File: config.mk
export PLATFORM = ihp-sg13g2
export DESIGN_NAME = uart_frame_ctrl_flat
export DESIGN_NICKNAME = d
export VERILOG_FILES = /design/src/rtl/uart_pkg.sv /design/src/rtl/uart_frame_ctrl_if.sv /design/src/rtl/uart_frame_buf.sv /design/src/rtl/uart_frame_ctrl.sv /design/src/flat_wrapper.sv
export SDC_FILE = /design/constraint.sdc
export NUM_CORES = 1
export LEC_CHECK = 0
export BUFFER_PORTS_ARGS = -buffer_cell sg13g2_buf_2
export CORE_MARGIN = 20
export CORE_UTILIZATION = 30
export CTS_BUF_LIST = sg13g2_buf_8 sg13g2_buf_16
export CTS_CLUSTER_DIAMETER = 200
export CTS_CLUSTER_SIZE = 7
export DETAILED_ROUTE_END_ITERATION = 16
export GPL_ROUTABILITY_DRIVEN = 0
export GPL_TIMING_DRIVEN = 0
export PLACE_DENSITY = 0.44
export SLEW_MARGIN = 20
export SYNTH_ARGS = -nofsm -noshare
export SYNTH_HDL_FRONTEND = slang
export SYNTH_SLANG_ARGS = --single-unit
File: constraint.sdc
create_clock -name clk -period 5.75 [get_ports clk]
set_clock_uncertainty 0.2 [all_clocks]
set_input_delay 1.725 -clock clk [delete_from_list [all_inputs] [get_ports clk]]
set_output_delay 1.725 -clock clk [all_outputs]
set_load 0.05 [all_outputs]
File: src/rtl/uart_pkg.sv
// Shared types and constants for the UART frame controller.
// No logic of its own; pure definitions.
// No flow control here.
package uart_pkg;

  typedef enum logic [2:0] {
    IDLE    = 3'd0,
    LEN     = 3'd1,
    PAYLOAD = 3'd2,
    CSUM    = 3'd3,
    RELEASE = 3'd4
  } state_e;

  localparam logic [1:0] ERR_LEN  = 2'b01;
  localparam logic [1:0] ERR_CSUM = 2'b10;
  localparam logic [1:0] ERR_TMO  = 2'b11;

  localparam logic [7:0] SYNC_DEFAULT = 8'hA5;

  // Running checksum is a plain modulo-256 byte sum.
  function automatic logic [7:0] csum_add(input logic [7:0] a, input logic [7:0] b);
    return a + b;
  endfunction

endpackage

File: src/rtl/uart_frame_ctrl_if.sv
// Byte-in / payload-stream-out bundle of the UART frame controller.
// Wires only, no latency.
// out_valid/out_ready carry the stream handshake; rx side has none.
interface uart_frame_ctrl_if #(
  parameter int MAX_LEN = 16
);
  localparam int LW = $clog2(MAX_LEN + 1);

  logic [7:0]    rx_data;
  logic          rx_valid;
  logic [7:0]    out_data;
  logic          out_valid;
  logic          out_ready;
  logic          out_last;
  logic          frame_done;
  logic [LW-1:0] frame_len;
  logic          frame_err;
  logic [1:0]    err_code;
  logic          overrun;
  logic          busy;

  // Controller side.
  modport slave (
    input  rx_data, rx_valid, out_ready,
    output out_data, out_valid, out_last, frame_done, frame_len,
           frame_err, err_code, overrun, busy
  );

  // Byte source / payload sink side.
  modport master (
    output rx_data, rx_valid, out_ready,
    input  out_data, out_valid, out_last, frame_done, frame_len,
           frame_err, err_code, overrun, busy
  );
endinterface

File: src/rtl/uart_frame_buf.sv
// Payload buffer: MAX_LEN x 8 register array, one write port, one async read port.
// Write lands on the clock edge; read is combinational from raddr.
// No flow control; the controller owns sequencing. Contents are not reset.
module uart_frame_buf #(
  parameter int DEPTH = 16,
  parameter int AW    = 4
) (
  input  logic          clk,
  input  logic          we,
  input  logic [AW-1:0] waddr,
  input  logic [7:0]    wdata,
  input  logic [AW-1:0] raddr,
  output logic [7:0]    rdata
);

  logic [7:0] mem_q [DEPTH];

  // Capture one payload byte per write strobe.
  always_ff @(posedge clk) begin
    if (we) mem_q[waddr] <= wdata;
  end

  assign rdata = mem_q[raddr];

endmodule

File: src/rtl/uart_frame_ctrl.sv
// Frames received bytes (SYNC, LEN, payload, CSUM), validates them and streams the payload out.
// First payload byte is offered the cycle after the CSUM byte is sampled; status pulses are registered.
// Payload holds on out_ready low; bytes arriving while releasing are dropped and flagged as overrun.
module uart_frame_ctrl
  import uart_pkg::*;
#(
  parameter logic [7:0] SYNC    = SYNC_DEFAULT,
  parameter int         MAX_LEN = 16,
  parameter int         TIMEOUT = 100000
) (
  input  logic             clk,
  input  logic             reset,
  uart_frame_ctrl_if.slave bus
);

  localparam int AW = (MAX_LEN > 1) ? $clog2(MAX_LEN) : 1;
  localparam int LW = $clog2(MAX_LEN + 1);
  localparam int TW = $clog2(TIMEOUT + 1);
  localparam logic [TW-1:0] TMO_LIM = TW'(TIMEOUT - 1);
  localparam logic [8:0]    LEN_MAX = 9'(MAX_LEN);

  state_e        state_q;
  logic [7:0]    len_q;
  logic [7:0]    sum_q;
  logic [AW-1:0] wr_ptr_q;
  logic [AW-1:0] rd_ptr_q;
  logic [TW-1:0] idle_cnt_q;
  logic [TW-1:0] idle_cnt_d;
  logic [LW-1:0] frame_len_q;
  logic [1:0]    err_code_q;
  logic          frame_done_q;
  logic          frame_err_q;
  logic          overrun_q;
  logic          busy_q;

  logic          buf_we;
  logic [7:0]    buf_rdata;
  logic          wr_last;
  logic          rd_last;
  logic          out_valid;
  logic          tmo_hit;
  logic          csum_ok;

  assign buf_we  = (state_q == PAYLOAD) && bus.rx_valid;
  assign wr_last = (8'(wr_ptr_q) == len_q - 8'd1);
  assign rd_last = (8'(rd_ptr_q) == len_q - 8'd1);
  assign csum_ok = (csum_add(sum_q, bus.rx_data) == 8'h00);

  // An arriving byte always beats the timeout in the same cycle.
  assign tmo_hit = !bus.rx_valid && (idle_cnt_q == TMO_LIM) &&
                   (state_q == LEN || state_q == PAYLOAD || state_q == CSUM);

  uart_frame_buf #(
    .DEPTH (MAX_LEN),
    .AW    (AW)
  ) u_buf (
    .clk   (clk),
    .we    (buf_we),
    .waddr (wr_ptr_q),
    .wdata (bus.rx_data),
    .raddr (rd_ptr_q),
    .rdata (buf_rdata)
  );

  // Inter-byte gap counter: only runs while waiting for frame bytes, saturates.
  always_comb begin
    idle_cnt_d = idle_cnt_q;
    if (bus.rx_valid || state_q == IDLE || state_q == RELEASE) begin
      idle_cnt_d = '0;
    end else if (idle_cnt_q != {TW{1'b1}}) begin
      idle_cnt_d = idle_cnt_q + TW'(1);
    end
  end

  // Frame sequencer with registered status outputs.
  always_ff @(posedge clk or negedge reset) begin
    if (!reset) begin
      state_q      <= IDLE;
      len_q        <= '0;
      sum_q        <= '0;
      wr_ptr_q     <= '0;
      rd_ptr_q     <= '0;
      idle_cnt_q   <= '0;
      frame_len_q  <= '0;
      err_code_q   <= '0;
      frame_done_q <= 1'b0;
      frame_err_q  <= 1'b0;
      overrun_q    <= 1'b0;
      busy_q       <= 1'b0;
    end else begin
      frame_done_q <= 1'b0;
      frame_err_q  <= 1'b0;
      overrun_q    <= 1'b0;
      idle_cnt_q   <= idle_cnt_d;

      unique case (state_q)
        IDLE: begin
          if (bus.rx_valid && bus.rx_data == SYNC) begin
            state_q <= LEN;
            busy_q  <= 1'b1;
          end
        end

        LEN: begin
          if (bus.rx_valid) begin
            len_q <= bus.rx_data;
            sum_q <= bus.rx_data;
            if ({1'b0, bus.rx_data} > LEN_MAX) begin
              state_q     <= IDLE;
              busy_q      <= 1'b0;
              frame_err_q <= 1'b1;
              err_code_q  <= ERR_LEN;
            end else if (bus.rx_data == 8'h00) begin
              state_q <= CSUM;
            end else begin
              state_q  <= PAYLOAD;
              wr_ptr_q <= '0;
            end
          end else if (tmo_hit) begin
            state_q     <= IDLE;
            busy_q      <= 1'b0;
            frame_err_q <= 1'b1;
            err_code_q  <= ERR_TMO;
          end
        end

        PAYLOAD: begin
          if (bus.rx_valid) begin
            sum_q    <= csum_add(sum_q, bus.rx_data);
            wr_ptr_q <= wr_ptr_q + AW'(1);
            if (wr_last) state_q <= CSUM;
          end else if (tmo_hit) begin
            state_q     <= IDLE;
            busy_q      <= 1'b0;
            frame_err_q <= 1'b1;
            err_code_q  <= ERR_TMO;
          end
        end

        CSUM: begin
          if (bus.rx_valid) begin
            if (csum_ok) begin
              frame_done_q <= 1'b1;
              frame_len_q  <= LW'(len_q);
              rd_ptr_q     <= '0;
              if (len_q != 8'h00) begin
                state_q <= RELEASE;
              end else begin
                state_q <= IDLE;
                busy_q  <= 1'b0;
              end
            end else begin
              state_q     <= IDLE;
              busy_q      <= 1'b0;
              frame_err_q <= 1'b1;
              err_code_q  <= ERR_CSUM;
            end
          end else if (tmo_hit) begin
            state_q     <= IDLE;
            busy_q      <= 1'b0;
            frame_err_q <= 1'b1;
            err_code_q  <= ERR_TMO;
          end
        end

        RELEASE: begin
          // Capture is suspended while the buffer drains; anything arriving is lost.
          if (bus.rx_valid) overrun_q <= 1'b1;
          if (bus.out_ready) begin
            rd_ptr_q <= rd_ptr_q + AW'(1);
            if (rd_last) begin
              state_q <= IDLE;
              busy_q  <= 1'b0;
            end
          end
        end

        default: begin
          state_q <= IDLE;
          busy_q  <= 1'b0;
        end
      endcase
    end
  end

  // Stream outputs decode registered state only, so out_ready never feeds back combinationally.
  assign out_valid      = (state_q == RELEASE);
  assign bus.out_valid  = out_valid;
  assign bus.out_data   = out_valid ? buf_rdata : 8'h00;
  assign bus.out_last   = out_valid && rd_last;
  assign bus.frame_done = frame_done_q;
  assign bus.frame_len  = frame_len_q;
  assign bus.frame_err  = frame_err_q;
  assign bus.err_code   = err_code_q;
  assign bus.overrun    = overrun_q;
  assign bus.busy       = busy_q;

endmodule
File: src/flat_wrapper.sv
// flat-port wrapper written by rule: the top's interface ports become plain ports
module uart_frame_ctrl_flat import uart_pkg::*;
#(
  parameter logic [7:0] SYNC    = SYNC_DEFAULT,
  parameter int         MAX_LEN = 16,
  parameter int         TIMEOUT = 100000
)
  (clk, reset, bus_rx_data, bus_rx_valid, bus_out_ready, bus_out_data, bus_out_valid, bus_out_last, bus_frame_done, bus_frame_len, bus_frame_err, bus_err_code, bus_overrun, bus_busy);
  uart_frame_ctrl_if #(.MAX_LEN(MAX_LEN)) bus_i ();
  input  logic clk;
  input  logic reset;
  input wire logic [$bits(bus_i.rx_data)-1:0] bus_rx_data;
  input wire logic [$bits(bus_i.rx_valid)-1:0] bus_rx_valid;
  input wire logic [$bits(bus_i.out_ready)-1:0] bus_out_ready;
  output wire logic [$bits(bus_i.out_data)-1:0] bus_out_data;
  output wire logic [$bits(bus_i.out_valid)-1:0] bus_out_valid;
  output wire logic [$bits(bus_i.out_last)-1:0] bus_out_last;
  output wire logic [$bits(bus_i.frame_done)-1:0] bus_frame_done;
  output wire logic [$bits(bus_i.frame_len)-1:0] bus_frame_len;
  output wire logic [$bits(bus_i.frame_err)-1:0] bus_frame_err;
  output wire logic [$bits(bus_i.err_code)-1:0] bus_err_code;
  output wire logic [$bits(bus_i.overrun)-1:0] bus_overrun;
  output wire logic [$bits(bus_i.busy)-1:0] bus_busy;
  assign bus_i.rx_data = bus_rx_data;
  assign bus_i.rx_valid = bus_rx_valid;
  assign bus_i.out_ready = bus_out_ready;
  assign bus_out_data = bus_i.out_data;
  assign bus_out_valid = bus_i.out_valid;
  assign bus_out_last = bus_i.out_last;
  assign bus_frame_done = bus_i.frame_done;
  assign bus_frame_len = bus_i.frame_len;
  assign bus_frame_err = bus_i.frame_err;
  assign bus_err_code = bus_i.err_code;
  assign bus_overrun = bus_i.overrun;
  assign bus_busy = bus_i.busy;
  uart_frame_ctrl #(.SYNC(SYNC), .MAX_LEN(MAX_LEN), .TIMEOUT(TIMEOUT)) u_core (.clk(clk), .reset(reset), .bus(bus_i));
endmodule
==> Word level (Yosys, flattened, before mapping) <==
Memories as Yosys holds them, arrays and structs flattened.
Cells that the tools add are included.
Widths: inputs -> output; s select.
{ "classes": {"reduce_logical": 26, "magnitude_cmp": 1, "muxes": 60, "eq_ne": 23, "addsub": 5} }
{ "ops": {"columns": ["cell", "n"], "rows": [
  ["$mux 17", 2],
  ["$mux 3", 11],
  ["$mux 4", 7],
  ["$mux 1", 24],
  ["$mux 8", 3],
  ["$add 17x1->17 const B", 1],
  ["$eq 17x17->1 const B", 1],
  ["$ne 17x17->1 const B", 1],
  ["$eq 4x8->1", 2],
  ["$logic_not 8->1", 2],
  ["$ne 2x2->1 const B", 8],
  ["$pmux 4 s2", 2],
  ["$pmux 8 s2", 1],
  ["$pmux 3 s5", 1],
  ["$mux 2", 6],
  ["$reduce_and 4->1", 3],
  ["$add 4x1->4 const B", 2],
  ["$add 8x8->8", 1],
  ["$eq 8x8->1 const B", 1],
  ["$gt 8x5->1 const B", 1],
  ["$reduce_bool 8->1", 1],
  ["$sub 8x1->8 const B", 1],
  ["$eq 3x2->1 const B", 2],
  ["$ne 3x3->1 const B", 2],
  ["other kinds (18)", 29]
]} }
{ "totals": {"n_memories": 1, "ff_bits": 55, "ramBits": 128} }
{ "mem_list": {"columns": ["name", "words", "word_bits", "rd", "rd_ports_with_merged_regs", "wr", "line_no", "text"], "rows": [
  ["u_core.u_buf.mem_q", 16, 8, 1, 0, 1, "uart_frame_buf.sv:16", "logic [7:0] mem_q [DEPTH];"]
]} }

==> Longest topological paths before layout <==
Gate-level depths: netlist of run 1.
{ "depth": {"word_depth": 7, "mapped_depth": 12, "depth_no_buf": 8} }

==> Cells and area by module <==
Synthesis of run 1 repeated with hierarchy kept, for this count alone.
{ "unflattened": {"hier_cells": 830, "area_unflattened_um2": 17495.4} }
{ "modules_own_cells": {"columns": ["mod", "n_inst", "seq_area_each_um2", "area_each_um2", "cells_per_inst"], "rows": [
  ["uart_frame_buf", 1, 6270.6, 10927.5, 386],
  ["uart_frame_ctrl", 1, 2694.4, 6567.9, 444]
]} }

==> Worst setup path after synthesis of run 1 <==
Ideal clock, no wire load.
{ "synth_path": {"kind": "flip-flop to output port", "start": "reg u_core.rd_ptr_q[2]", "end": "out bus_out_data[0]", "t_arrival_ps": 1500, "path_slack_ps": 2325, "path_buffers": 2, "path_stages_with_launch": 6, "path_cell_list": "dfrbpq_1 buf_1 buf_1 mux4_1 mux4_1 and2_1"} }
{ "synth_via": {"elab_chain_cells": 2} }
{ "synth_rtl": {"columns": ["element", "line_no", "text"], "rows": [
  ["start: declaration", "uart_frame_ctrl.sv:26", "logic [AW-1:0] rd_ptr_q;"],
  ["start signal: assignment", "uart_frame_ctrl.sv:170", "rd_ptr_q <= rd_ptr_q + AW'(1);"],
  ["$mem_v2 16x8", null, null],
  ["$mux 8", "uart_frame_ctrl.sv:189", "assign bus.out_data = out_valid ? buf_rdata : 8'h00;"],
  ["end: declaration", "flat_wrapper.sv:15", "output wire logic [$bits(bus_i.out_data)-1:0] bus_out_data;"]
]} }
No other way between the ends.

==> Worst setup path after layout of run 1 <==
{ "layout_path": {"start": "reg u_core.rd_ptr_q[2]", "end": "out bus_out_data[5]"} }
The elaborated chain is that of the path after synthesis.

==> results.py, run 1 <==
metrics = {
    "synth": {
        "synth_xor_area_share_pct": 1.83,
        "postSynthCellCount": 856,
        "synth_area_um2": 17400,
        "synth_top_cell_by_area": "dfrbpq_1",
        "ys.flop_type": "dfrbpq_1",
        "synth_simple_gate_area_share_pct": 12.7,
        "syn_area_per_cell_um2": 20.3,
        "synth_compound_area_share_pct": 7.40,
        "synth.distinct_cells": 40,
        "ys_ff_latch": 183,
        "ys_seq_area_share_pct": 51.5,
        "yosysWarnings": 1,
        "synth_top_area_share_pct": 51.5,
        "synthTopCellsByArea": "dfrbpq_1 51%, mux2_1 12%, mux4_1 8.3%",
        "synth_mux_area_share_pct": 20.7,
        "synth_comb_area_leader": "multiplexers",
    },
    "setup_path": {
        "end_kind": "primary output",
        "critPathKind": "reg2out",
        "arrival_ns": 2.51,
        "required_ns": 3.83,
        "critPathLaunchType": "flop",
        "path_max_fanout": 8,
    },
    "clocking": {
        "cts-hold-fix-buffers": 0,
        "cts_buffers": 49,
        "clk_path_buf_depth": 3,
        "clkTransAtPathRegs_ns": 0.03,
        "cts.sinks": 183,
        "ctsResizeCount": 0,
        "worstSkewPairLatency_ns": 0.38,
        "htree_num_levels": 5,
        "cts_tree": "done",
        "cts_root_buffer": "buf_8",
        "cts_setup_buffers": 0,
    },
    "finish": {
        "drive_gt1_share_pct": 10.1,
        "area_delta_synth_final_pct": 17.7,
        "layout_commonest_cell": "dfrbpq_1",
        "finalCoreUtilization_pct": 35.8,
        "multi_input_area_um2": 7420,
        "final_cell_mix": "183 x dfrbpq_1, 128 x tiehi, 119 x mux2_1, 118 x buf_1, 68 x o21ai_1",
        "diodes": 0,
        "num-fill-cells": 3611,
        "regArea_um2": 8960,
        "layout.nets": 1124,
    },
    "route": {
        "vias": 6895,
        "routed_via_density": 6.16,
        "drt-wirelength-per-cell_um": 33.7,
        "remaining_drc_errors": 0,
        "dr.pass1.iters": 4,
        "detail-route-antenna-nets": 0,
        "totalWireLength_um": 37700,
        "drt_iter0_drc": 233,
    },
    "outcome": {
        "status": "finished, violations left",
        "violations": "fanout limit",
    },
    "pwr": {
        "vdd_drop_max_mv": 4.75,
        "pwr_density_cell_nw_per_um2": 183,
        "power.total_mw": 3.76,
        "leakagePower_nw": 2410,
    },
    "place": {
        "dp_hpwl_um": 27800,
        "portBuffers": 23,
    },
    "global_routing": {
        "grt_first_pass_wirelength_um": 55500,
        "antenna_found_initial": 0,
        "grt_max_degree": 17,
        "first_global_vias": 7222,
        "grt.total_usage_pct": 6.31,
        "overflow": 0,
    },
    "die": {
        "rows": 63,
        "io_pins": 33,
        "die_w_um": 281,
        "dieArea_um2": 78900,
        "core_area_um2": 57300,
        "initial_utilization_pct": 30.4,
        "taps": 0,
        "die_y_um": 281,
    },
    "timing": {
        "drv_slew": 0,
        "max_freq_mhz": 225,
        "rsz0062_at_grt": "no",
        "min_period_ns": 4.44,
        "tns_ns": 0,
        "tightestPinTransition_ns": 0.498,
        "setup_viol": 0,
        "fanout_violations": 1,
        "relSlewSlack_pct": 80.1,
        "final.period_utilization_pct": 77.2,
        "hold_violations": 0,
    },
    "job": {
        "max-cap-violations": 0,
    },
    "hold_path": {
        "hold_path.class": "reg2reg",
    },
}
[power breakdown]
part	switching (mW)	internal [mW]
Combinational	0.309	0.249
Sequential	0.0446	1.90
Clock	0.425	0.831
[final timing paths]
check                                           from                   endpoint  slack [ns]  cells past startpoint
max                               u_core.rd_ptr_q[2]            bus_out_data[5]        1.31                      8
min                        u_core.u_buf.mem_q[10][6]  u_core.u_buf.mem_q[10][6]        0.08                      2
max reg2reg                        u_core.state_q[2]   u_core.u_buf.mem_q[7][5]        3.57                     10
min reg2reg                u_core.u_buf.mem_q[10][6]  u_core.u_buf.mem_q[10][6]        0.08                      2
max in group asynchronous                      reset         u_core.bus.overrun        3.26                      4
min in group asynchronous                      reset            u_core.len_q[4]        1.50                      2
[area by class of cell]
type                            instances  area share [%]
Tie cell                              128            4.53
Inverter                               20           0.531
Clock inverter                          9           0.239
Clock buffer                           49            7.34
Sequential cell                       183            43.7
Multi-Input combinational cell        558            36.2
Buffer                                 94            4.43
Timing Repair Buffer                   78            2.97
[cells by family after synthesis]
logic type / Yosys count
AOI/OAI and AO/OA: 127
xor gates and xnor gates: 22
buffers and inverters: 114
DFF: 183
muxes: 157
other: 1
and+or+nand+nor: 252
[critical path: stages, from the launching register on]
cell and delay (ns):
dfrbpq_1 0.17, buf_1 0.15, buf_1 0.33, buf_1 0.25, buf_1 0.44, mux4_1 0.36, mux4_1 0.22, and2_1 0.09
buf_2 0.14
[registers in the layout (all words and copies together), names as in the netlist]
signal                 cells
u_core.u_buf.mem_q       128
u_core.idle_cnt_q         17
u_core.len_q               8
u_core.sum_q               8
u_core.bus.frame_len       5
u_core.rd_ptr_q            4
u_core.wr_ptr_q            4
u_core.state_q             3
u_core.bus.err_code        2
u_core.bus.busy            1
u_core.bus.frame_done      1
u_core.bus.frame_err       1
u_core.bus.overrun         1
[synth_stat cells (12+ instances only)]
library cell	number
a21o_1	14
a21oi_1	26
and2_1	23
buf_1	63
buf_2	13
dfrbpq_1	183
inv_1	20
mux2_1	119
mux4_1	38
nand2_1	64
nand2b_1	13
nand3_1	25
nor2_1	45
nor2b_1	17
nor3_1	22
o21ai_1	68
xor2_1	12
[metrics by stage]
step | cells | cell area (um^2) | worst slack [ns] | hold WS, ns
after detailed placement | 1061 | 18900 | 1.58 | 0.0772
after global routing | 1119 | 20500 | 1.06 | 0.0982
final | 1119 | 20500 | 1.31 | 0.0818
after floorplan | 983 | 18300 | 2.32 | 0.0622
after CTS | 1119 | 20500 | 1.17 | 0.0854
after global placement | 1006 | 18500 | 1.80 | 0.0715
[per-layer routing]
metal | global-route usage (%) | wire [um] | vias up
Metal2 | 14.7 | 18900 | 3221
Metal1 | - | - | 3587
Metal4 | 0 | 625 | 2
Metal3 | 10.9 | 18200 | 85
Metal5 | 0 | 2 | -
(Power assumes the default switching activity.)
==> run 2: changes to the inputs <==
--- a/config.mk
+++ b/config.mk
@@ -14,7 +14,7 @@
 export DETAILED_ROUTE_END_ITERATION = 16
 export GPL_ROUTABILITY_DRIVEN = 0
 export GPL_TIMING_DRIVEN = 0
-export PLACE_DENSITY = 0.44
+export PLACE_DENSITY = 0.46
 export SLEW_MARGIN = 20
 export SYNTH_ARGS = -nofsm -noshare
 export SYNTH_HDL_FRONTEND = slang
==> constraint.sdc (replaced) <==
create_clock -name clk -period 3.8 [get_ports clk]
set_clock_uncertainty 0.2 [all_clocks]
set_input_delay 1.14 -clock clk [delete_from_list [all_inputs] [get_ports clk]]
set_output_delay 1.14 -clock clk [all_outputs]
set_load 0.05 [all_outputs]
==> run 2 against run 1 <==
Net effect:
- the run still ends with fanout limit unresolved
- utilization about the same
- setup slack got worse by 1.1 ns
- final area about the same
- hold slack improved by 0.0015 ns
- final cell count unchanged
- register-to-register slack got worse by 2.0 ns
- die area unchanged
- sequential cell count unchanged
- via count decreased by 1.7%
- non-clock buffer count unchanged
==> results.py, run 2 (synthesis results as in run 1) <==
metrics = {
    "finish": {
        "final_cell_mix": "183 x dfrbpq_1, 128 x tiehi, 119 x mux2_1, 114 x buf_1, 68 x o21ai_1",
        "area_delta_synth_final_pct": 17.7,
        "reg.largest.list": "u_core.u_buf.mem_q: 128 flops, u_core.idle_cnt_q: 17 flops",
        "multi_input_area_um2": 7420,
        "layout_commonest_cell": "dfrbpq_1",
        "drive_gt1_share_pct": 10.5,
        "num-fill-cells": 3614,
        "largest_reg_flops": 128,
        "finalCoreUtilization_pct": 35.8,
        "regArea_um2": 8960,
        "fin_area_um2": 20500,
        "diodes": 0,
        "largest_register": "u_core.u_buf.mem_q",
        "layout.nets": 1124,
    },
    "timing": {
        "hold_violations": 0,
        "min_period_ns": 3.62,
        "relSlewSlack_pct": 80.6,
        "max_freq_mhz": 276,
        "tightestPinTransition_ns": 0.487,
        "fanout_violations": 1,
        "tns_ns": 0,
        "drv_slew": 0,
        "rsz0062_at_grt": "no",
        "final.period_utilization_pct": 95.4,
        "setup_viol": 0,
        "hold_slack_ns": 0.0832,
    },
    "hold_path": {
        "hold_end": "u_core.u_buf.mem_q[6][1]",
        "hold_path_depth": 2,
        "hold_start": "u_core.u_buf.mem_q[6][1]",
        "hold_path.class": "reg2reg",
    },
    "setup_path": {
        "cp_common_cell": "buf_1",
        "critPathKind": "reg2out",
        "critical-path-max-stage-delay_ns": 0.33,
        "reg2reg_slack_ns": 1.60,
        "critPathLaunchType": "flop",
        "rr_worst_depth": 10,
        "arrival_ns": 2.28,
        "path_max_fanout": 8,
        "required_ns": 2.46,
        "reg2reg_from": "u_core.state_q[2]",
        "slowest_stage": "buf_1",
        "end_kind": "primary output",
        "path_cells": "buf_1 > buf_1 > buf_1 > buf_1 > buf_1 > mux4_1 > mux4_1 > and2_1 > buf_2",
        "worstReg2RegEnd": "u_core.u_buf.mem_q[7][7]",
    },
    "global_routing": {
        "grt_max_degree": 17,
        "first_global_vias": 7288,
        "grt.total_usage_pct": 6.30,
        "antenna_found_initial": 0,
        "overflow": 0,
        "grt_first_pass_wirelength_um": 55500,
    },
    "route": {
        "vias": 6781,
        "drt-wirelength-per-cell_um": 33.5,
        "detail-route-antenna-nets": 0,
        "routed_via_density": 6.06,
        "drt_iter0_drc": 287,
        "dr.pass1.iters": 4,
        "totalWireLength_um": 37500,
        "remaining_drc_errors": 0,
    },
    "place": {
        "portBuffers": 23,
        "dp_hpwl_um": 27700,
        "placed_cell_area_um2": 18900,
    },
    "die": {
        "dieArea_um2": 78900,
        "rows": 63,
        "io_pins": 33,
        "core_area_um2": 57300,
        "die_y_um": 281,
        "taps": 0,
        "die_w_um": 281,
        "initial_utilization_pct": 30.4,
    },
    "clocking": {
        "cts_root_buffer": "buf_8",
        "cts_tree": "done",
        "cts-hold-fix-buffers": 0,
        "clk_path_buf_depth": 3,
        "clkTransAtPathRegs_ns": 0.03,
        "worstSkewPairLatency_ns": 0.38,
        "cts_buffers": 49,
        "cts.sinks": 183,
        "htree_num_levels": 5,
    },
    "outcome": {
        "status": "finished, violations left",
        "violations": "fanout limit",
    },
    "job": {
        "max-cap-violations": 0,
    },
    "pwr": {
        "vdd_drop_max_mv": 3.63,
        "power.total_mw": 5.69,
        "pwr_density_cell_nw_per_um2": 277,
        "leakagePower_nw": 2410,
    },
}
-- run 2: changes by cell type in the layout (fill, tap and decap cells not counted) --
cell | before | now
buf_1 | 118 | 114
buf_2 | 36 | 40
-- run 2: layout make-up --
type | count | area share, %
flip-flops and latches | 183 | 43.7
multi-input cells | 558 | 36.2
clock buffers | 49 | 7.34
tie cells | 128 | 4.53
plain buffers | 94 | 4.43
repair buffers | 78 | 3.00
inverters | 20 | 0.531
clock inverters | 9 | 0.239
-- run 2: metrics by stage --
step / std cells / setup slack, ns
floorplan: 983 / 0.960
global placement: 1006 / 0.446
detailed placement: 1061 / 0.272
CTS: 1119 / 0.0437
global route: 1119 / 0.0114
finish: 1119 / 0.177
-- run 2: critical path, delay by kind of cell, from the launching register on --
kind                   cells  cell delay, ns
muxes                      2            0.45
and+or+nand+nor            1            0.09
buffers and inverters      6            1.20
DFF                        1            0.17
-- run 2: worst max-delay path by stage --
stage / from / to / slack (ns) / depth (start not counted)
floorplan: u_core.rd_ptr_q[2] / bus_out_data[0] / 0.96 / 5
global placement: u_core.rd_ptr_q[2] / bus_out_data[5] / 0.45 / 6
CTS: u_core.rd_ptr_q[2] / bus_out_data[6] / 0.04 / 8
finish: u_core.rd_ptr_q[0] / bus_out_data[5] / 0.18 / 9
detailed placement: u_core.rd_ptr_q[2] / bus_out_data[7] / 0.27 / 8
global route: u_core.rd_ptr_q[0] / bus_out_data[5] / 0.01 / 9
-- run 2: report_power, final --
group	internal, mW	switching (mW)	total, mW
Combinational	0.376	0.468	0.844
Sequential	2.87	0.0682	2.94
Clock	1.26	0.648	1.91
Total	4.50	1.18	5.69
-- run 2: metal layers --
metal	global-route usage (%)	wire, um
Metal5	0	0
Metal4	0.0867	690
Metal3	10.9	17900
Metal2	14.6	18900
-- run 2: what timing repair did --
action                     4_1_cts  5_1_grt
setup endpoints to repair        5        7
setup buffers                    0        0
hold endpoints to repair         0        0
resized for setup                2        2
==> run 3: changes to the inputs <==
--- a/config.mk
+++ b/config.mk
@@ -7,14 +7,14 @@
 export LEC_CHECK = 0
 export BUFFER_PORTS_ARGS = -buffer_cell sg13g2_buf_2
 export CORE_MARGIN = 20
-export CORE_UTILIZATION = 30
+export CORE_UTILIZATION = 45
 export CTS_BUF_LIST = sg13g2_buf_8 sg13g2_buf_16
 export CTS_CLUSTER_DIAMETER = 200
 export CTS_CLUSTER_SIZE = 7
 export DETAILED_ROUTE_END_ITERATION = 16
 export GPL_ROUTABILITY_DRIVEN = 0
 export GPL_TIMING_DRIVEN = 0
-export PLACE_DENSITY = 0.46
+export PLACE_DENSITY = 0.64
 export SLEW_MARGIN = 20
 export SYNTH_ARGS = -nofsm -noshare
 export SYNTH_HDL_FRONTEND = slang
==> run 3 against run 2 <==
Net effect:
- the flow still finishes with violations (fanout limit)
- highest routed layer is now Metal5
- non-clock buffer count fell by 1
- largest cell class unchanged
- register-to-register slack improved by 0.11 ns
- final area barely moved
- final cell count barely moved
==> results.py, run 3 (synthesis results as in run 1) <==
metrics = {
    "outcome": {
        "status": "finished, violations left",
        "violations": "fanout limit",
    },
    "clocking": {
        "cts-hold-fix-buffers": 0,
        "clk_path_buf_depth": 3,
        "htree_num_levels": 5,
        "cts_buffers": 49,
        "cts.sinks": 183,
        "clkTransAtPathRegs_ns": 0.03,
        "cts_tree": "done",
        "cts_root_buffer": "buf_8",
        "worstSkewPairLatency_ns": 0.38,
    },
    "global_routing": {
        "grt_max_degree": 17,
        "grt.total_usage_pct": 8.45,
        "antenna_found_initial": 0,
        "first_global_vias": 7111,
        "overflow": 0,
        "grt_first_pass_wirelength_um": 52800,
    },
    "place": {
        "placed_cell_area_um2": 18900,
        "portBuffers": 23,
        "placedCellCount": 1060,
        "dp_hpwl_um": 25500,
    },
    "hold_path": {
        "hold_start": "u_core.u_buf.mem_q[10][6]",
        "hold_path.class": "reg2reg",
    },
    "route": {
        "wl_metal4_um": 1280,
        "totalWireLength_um": 34700,
        "drt-wirelength-per-cell_um": 31.0,
        "drt_iter0_drc": 378,
        "remaining_drc_errors": 0,
        "wl_metal2_um": 17500,
        "detail-route-antenna-nets": 0,
        "wl_metal3_um": 15900,
        "vias": 6943,
        "dr.pass1.iters": 5,
        "top_layer": "Metal5",
        "routed_via_density": 6.21,
    },
    "pwr": {
        "power.internal_mw": 4.50,
        "power_switching_mw": 1.16,
        "comb_power_share_pct": 14.7,
        "pwr-share-seq_pct": 51.9,
        "vdd_drop_max_mv": 4.80,
        "pwr_density_cell_nw_per_um2": 276,
        "leakagePower_nw": 1210,
        "swShare_pct": 20.5,
        "pwr-share-clk_pct": 33.4,
    },
    "finish": {
        "largest_register": "u_core.u_buf.mem_q",
        "diodes": 0,
        "fin_area_um2": 20500,
        "final_cell_mix": "183 x dfrbpq_1, 128 x tiehi, 119 x mux2_1, 112 x buf_1, 68 x o21ai_1",
        "num-fill-cells": 2017,
        "drive_gt1_share_pct": 10.6,
        "layout.nets": 1123,
        "area_delta_synth_final_pct": 17.7,
        "instances_no_fill": 1118,
        "layout_commonest_cell": "dfrbpq_1",
        "largest_reg_flops": 128,
        "reg.largest.list": "u_core.u_buf.mem_q: 128 flops, u_core.idle_cnt_q: 17 flops",
    },
    "setup_path": {
        "cp_common_cell": "buf_1",
        "end_kind": "primary output",
        "cpLargestDelayFamily": "buffers and inverters",
        "worst-path-buf-inv": 6,
        "critical-path-max-stage-delay_ns": 0.28,
        "critPathLaunchType": "flop",
        "crit_path_start": "u_core.rd_ptr_q[0]",
        "reg2reg_from": "u_core.state_q[2]",
        "path_cells": "buf_1 > buf_1 > buf_1 > buf_1 > buf_1 > mux4_1 > nor2_1 > nor3_1 > and2_1 > buf_2",
        "arrival_ns": 2.24,
        "required_ns": 2.46,
        "path_max_fanout": 8,
        "slowest_stage": "buf_1",
        "critPathKind": "reg2out",
    },
    "die": {
        "die_y_um": 237,
        "core_area_um2": 37800,
        "rows": 51,
        "dieArea_um2": 56000,
        "die_w_um": 237,
        "initial_utilization_pct": 46.0,
        "io_pins": 33,
        "taps": 0,
    },
    "timing": {
        "fanout_violations": 1,
        "setup_viol": 0,
        "tightestPinTransition_ns": 0.497,
        "hold_violations": 0,
        "min_period_ns": 3.58,
        "tns_ns": 0,
        "rsz0062_at_grt": "no",
        "max_freq_mhz": 279,
        "drv_slew": 0,
        "relSlewSlack_pct": 80.2,
        "final.period_utilization_pct": 94.2,
    },
    "job": {
        "max-cap-violations": 0,
    },
}
-- run 3: metal layers --
layer   global-route usage (%)  vias to the layer above
Metal2                    20.3                     3177
Metal4                   0.204                        4
Metal5                       0                        -
Metal3                    14.0                      177
Metal1                       -                     3585
-- run 3: through the flow --
step	util [%]	total power [mW]	hold slack, ns	worst slack, ns
floorplan	-	3.60	0.0622	0.960
global placement	49.0	3.75	0.0710	0.495
detailed placement	50.0	3.79	0.0757	0.271
CTS	54.1	5.67	0.0833	0.0452
global route	54.2	5.87	0.0993	0.0403
finish	54.2	5.66	0.0798	0.220
-- run 3: power by group through the flow --
| stage | Combinational [mW] | Sequential, mW | Clock [mW] |
|---|---|---|---|
| final | 0.836 | 2.94 | 1.89 |
| after global routing | 0.921 | 2.95 | 1.99 |
| after CTS | 0.832 | 2.94 | 1.90 |
| after detailed placement | 0.828 | 2.96 | 0 |
| after global placement | 0.791 | 2.96 | 0 |
| after floorplan | 0.629 | 2.97 | 0 |
-- run 3: final timing paths --
| kind | endpoint | slack [ns] | cells after the start |
|---|---|---|---|
| min in group asynchronous | u_core.idle_cnt_q[8] | 0.95 | 2 |
| max | bus_out_data[1] | 0.22 | 10 |
| max in group asynchronous | u_core.rd_ptr_q[0] | 1.79 | 4 |
| max reg2reg | u_core.u_buf.mem_q[7][2] | 1.71 | 10 |
| min reg2reg | u_core.u_buf.mem_q[10][6] | 0.08 | 2 |
| min | u_core.u_buf.mem_q[10][6] | 0.08 | 2 |
-- run 3: timing repair --
| item | CTS | global route |
|---|---|---|
| cloned | 0 | 0 |
| setup endpoints to repair | 5 | 6 |
| gates resized for setup | 2 | 3 |
| pin swaps | 0 | 0 |
| setup buffers | 0 | 0 |
-- run 3: layout make-up --
cell class,count,area [um^2],share of cell area (%)
Clock inverter,9,49.0,0.239
Clock buffer,49,1500,7.34
Timing Repair Buffer,77,610,2.97
Sequential cell,183,8960,43.7
Inverter,20,109,0.531
Tie cell,128,929,4.53
Buffer,94,909,4.43
Multi-Input combinational cell,558,7420,36.2
-- run 3: tightest hold or removal path, cell delays in order, from the launching register on --
cell	delay, ns
dfrbpq_1	0.17
nand2_1	0.04
o21ai_1	0.04
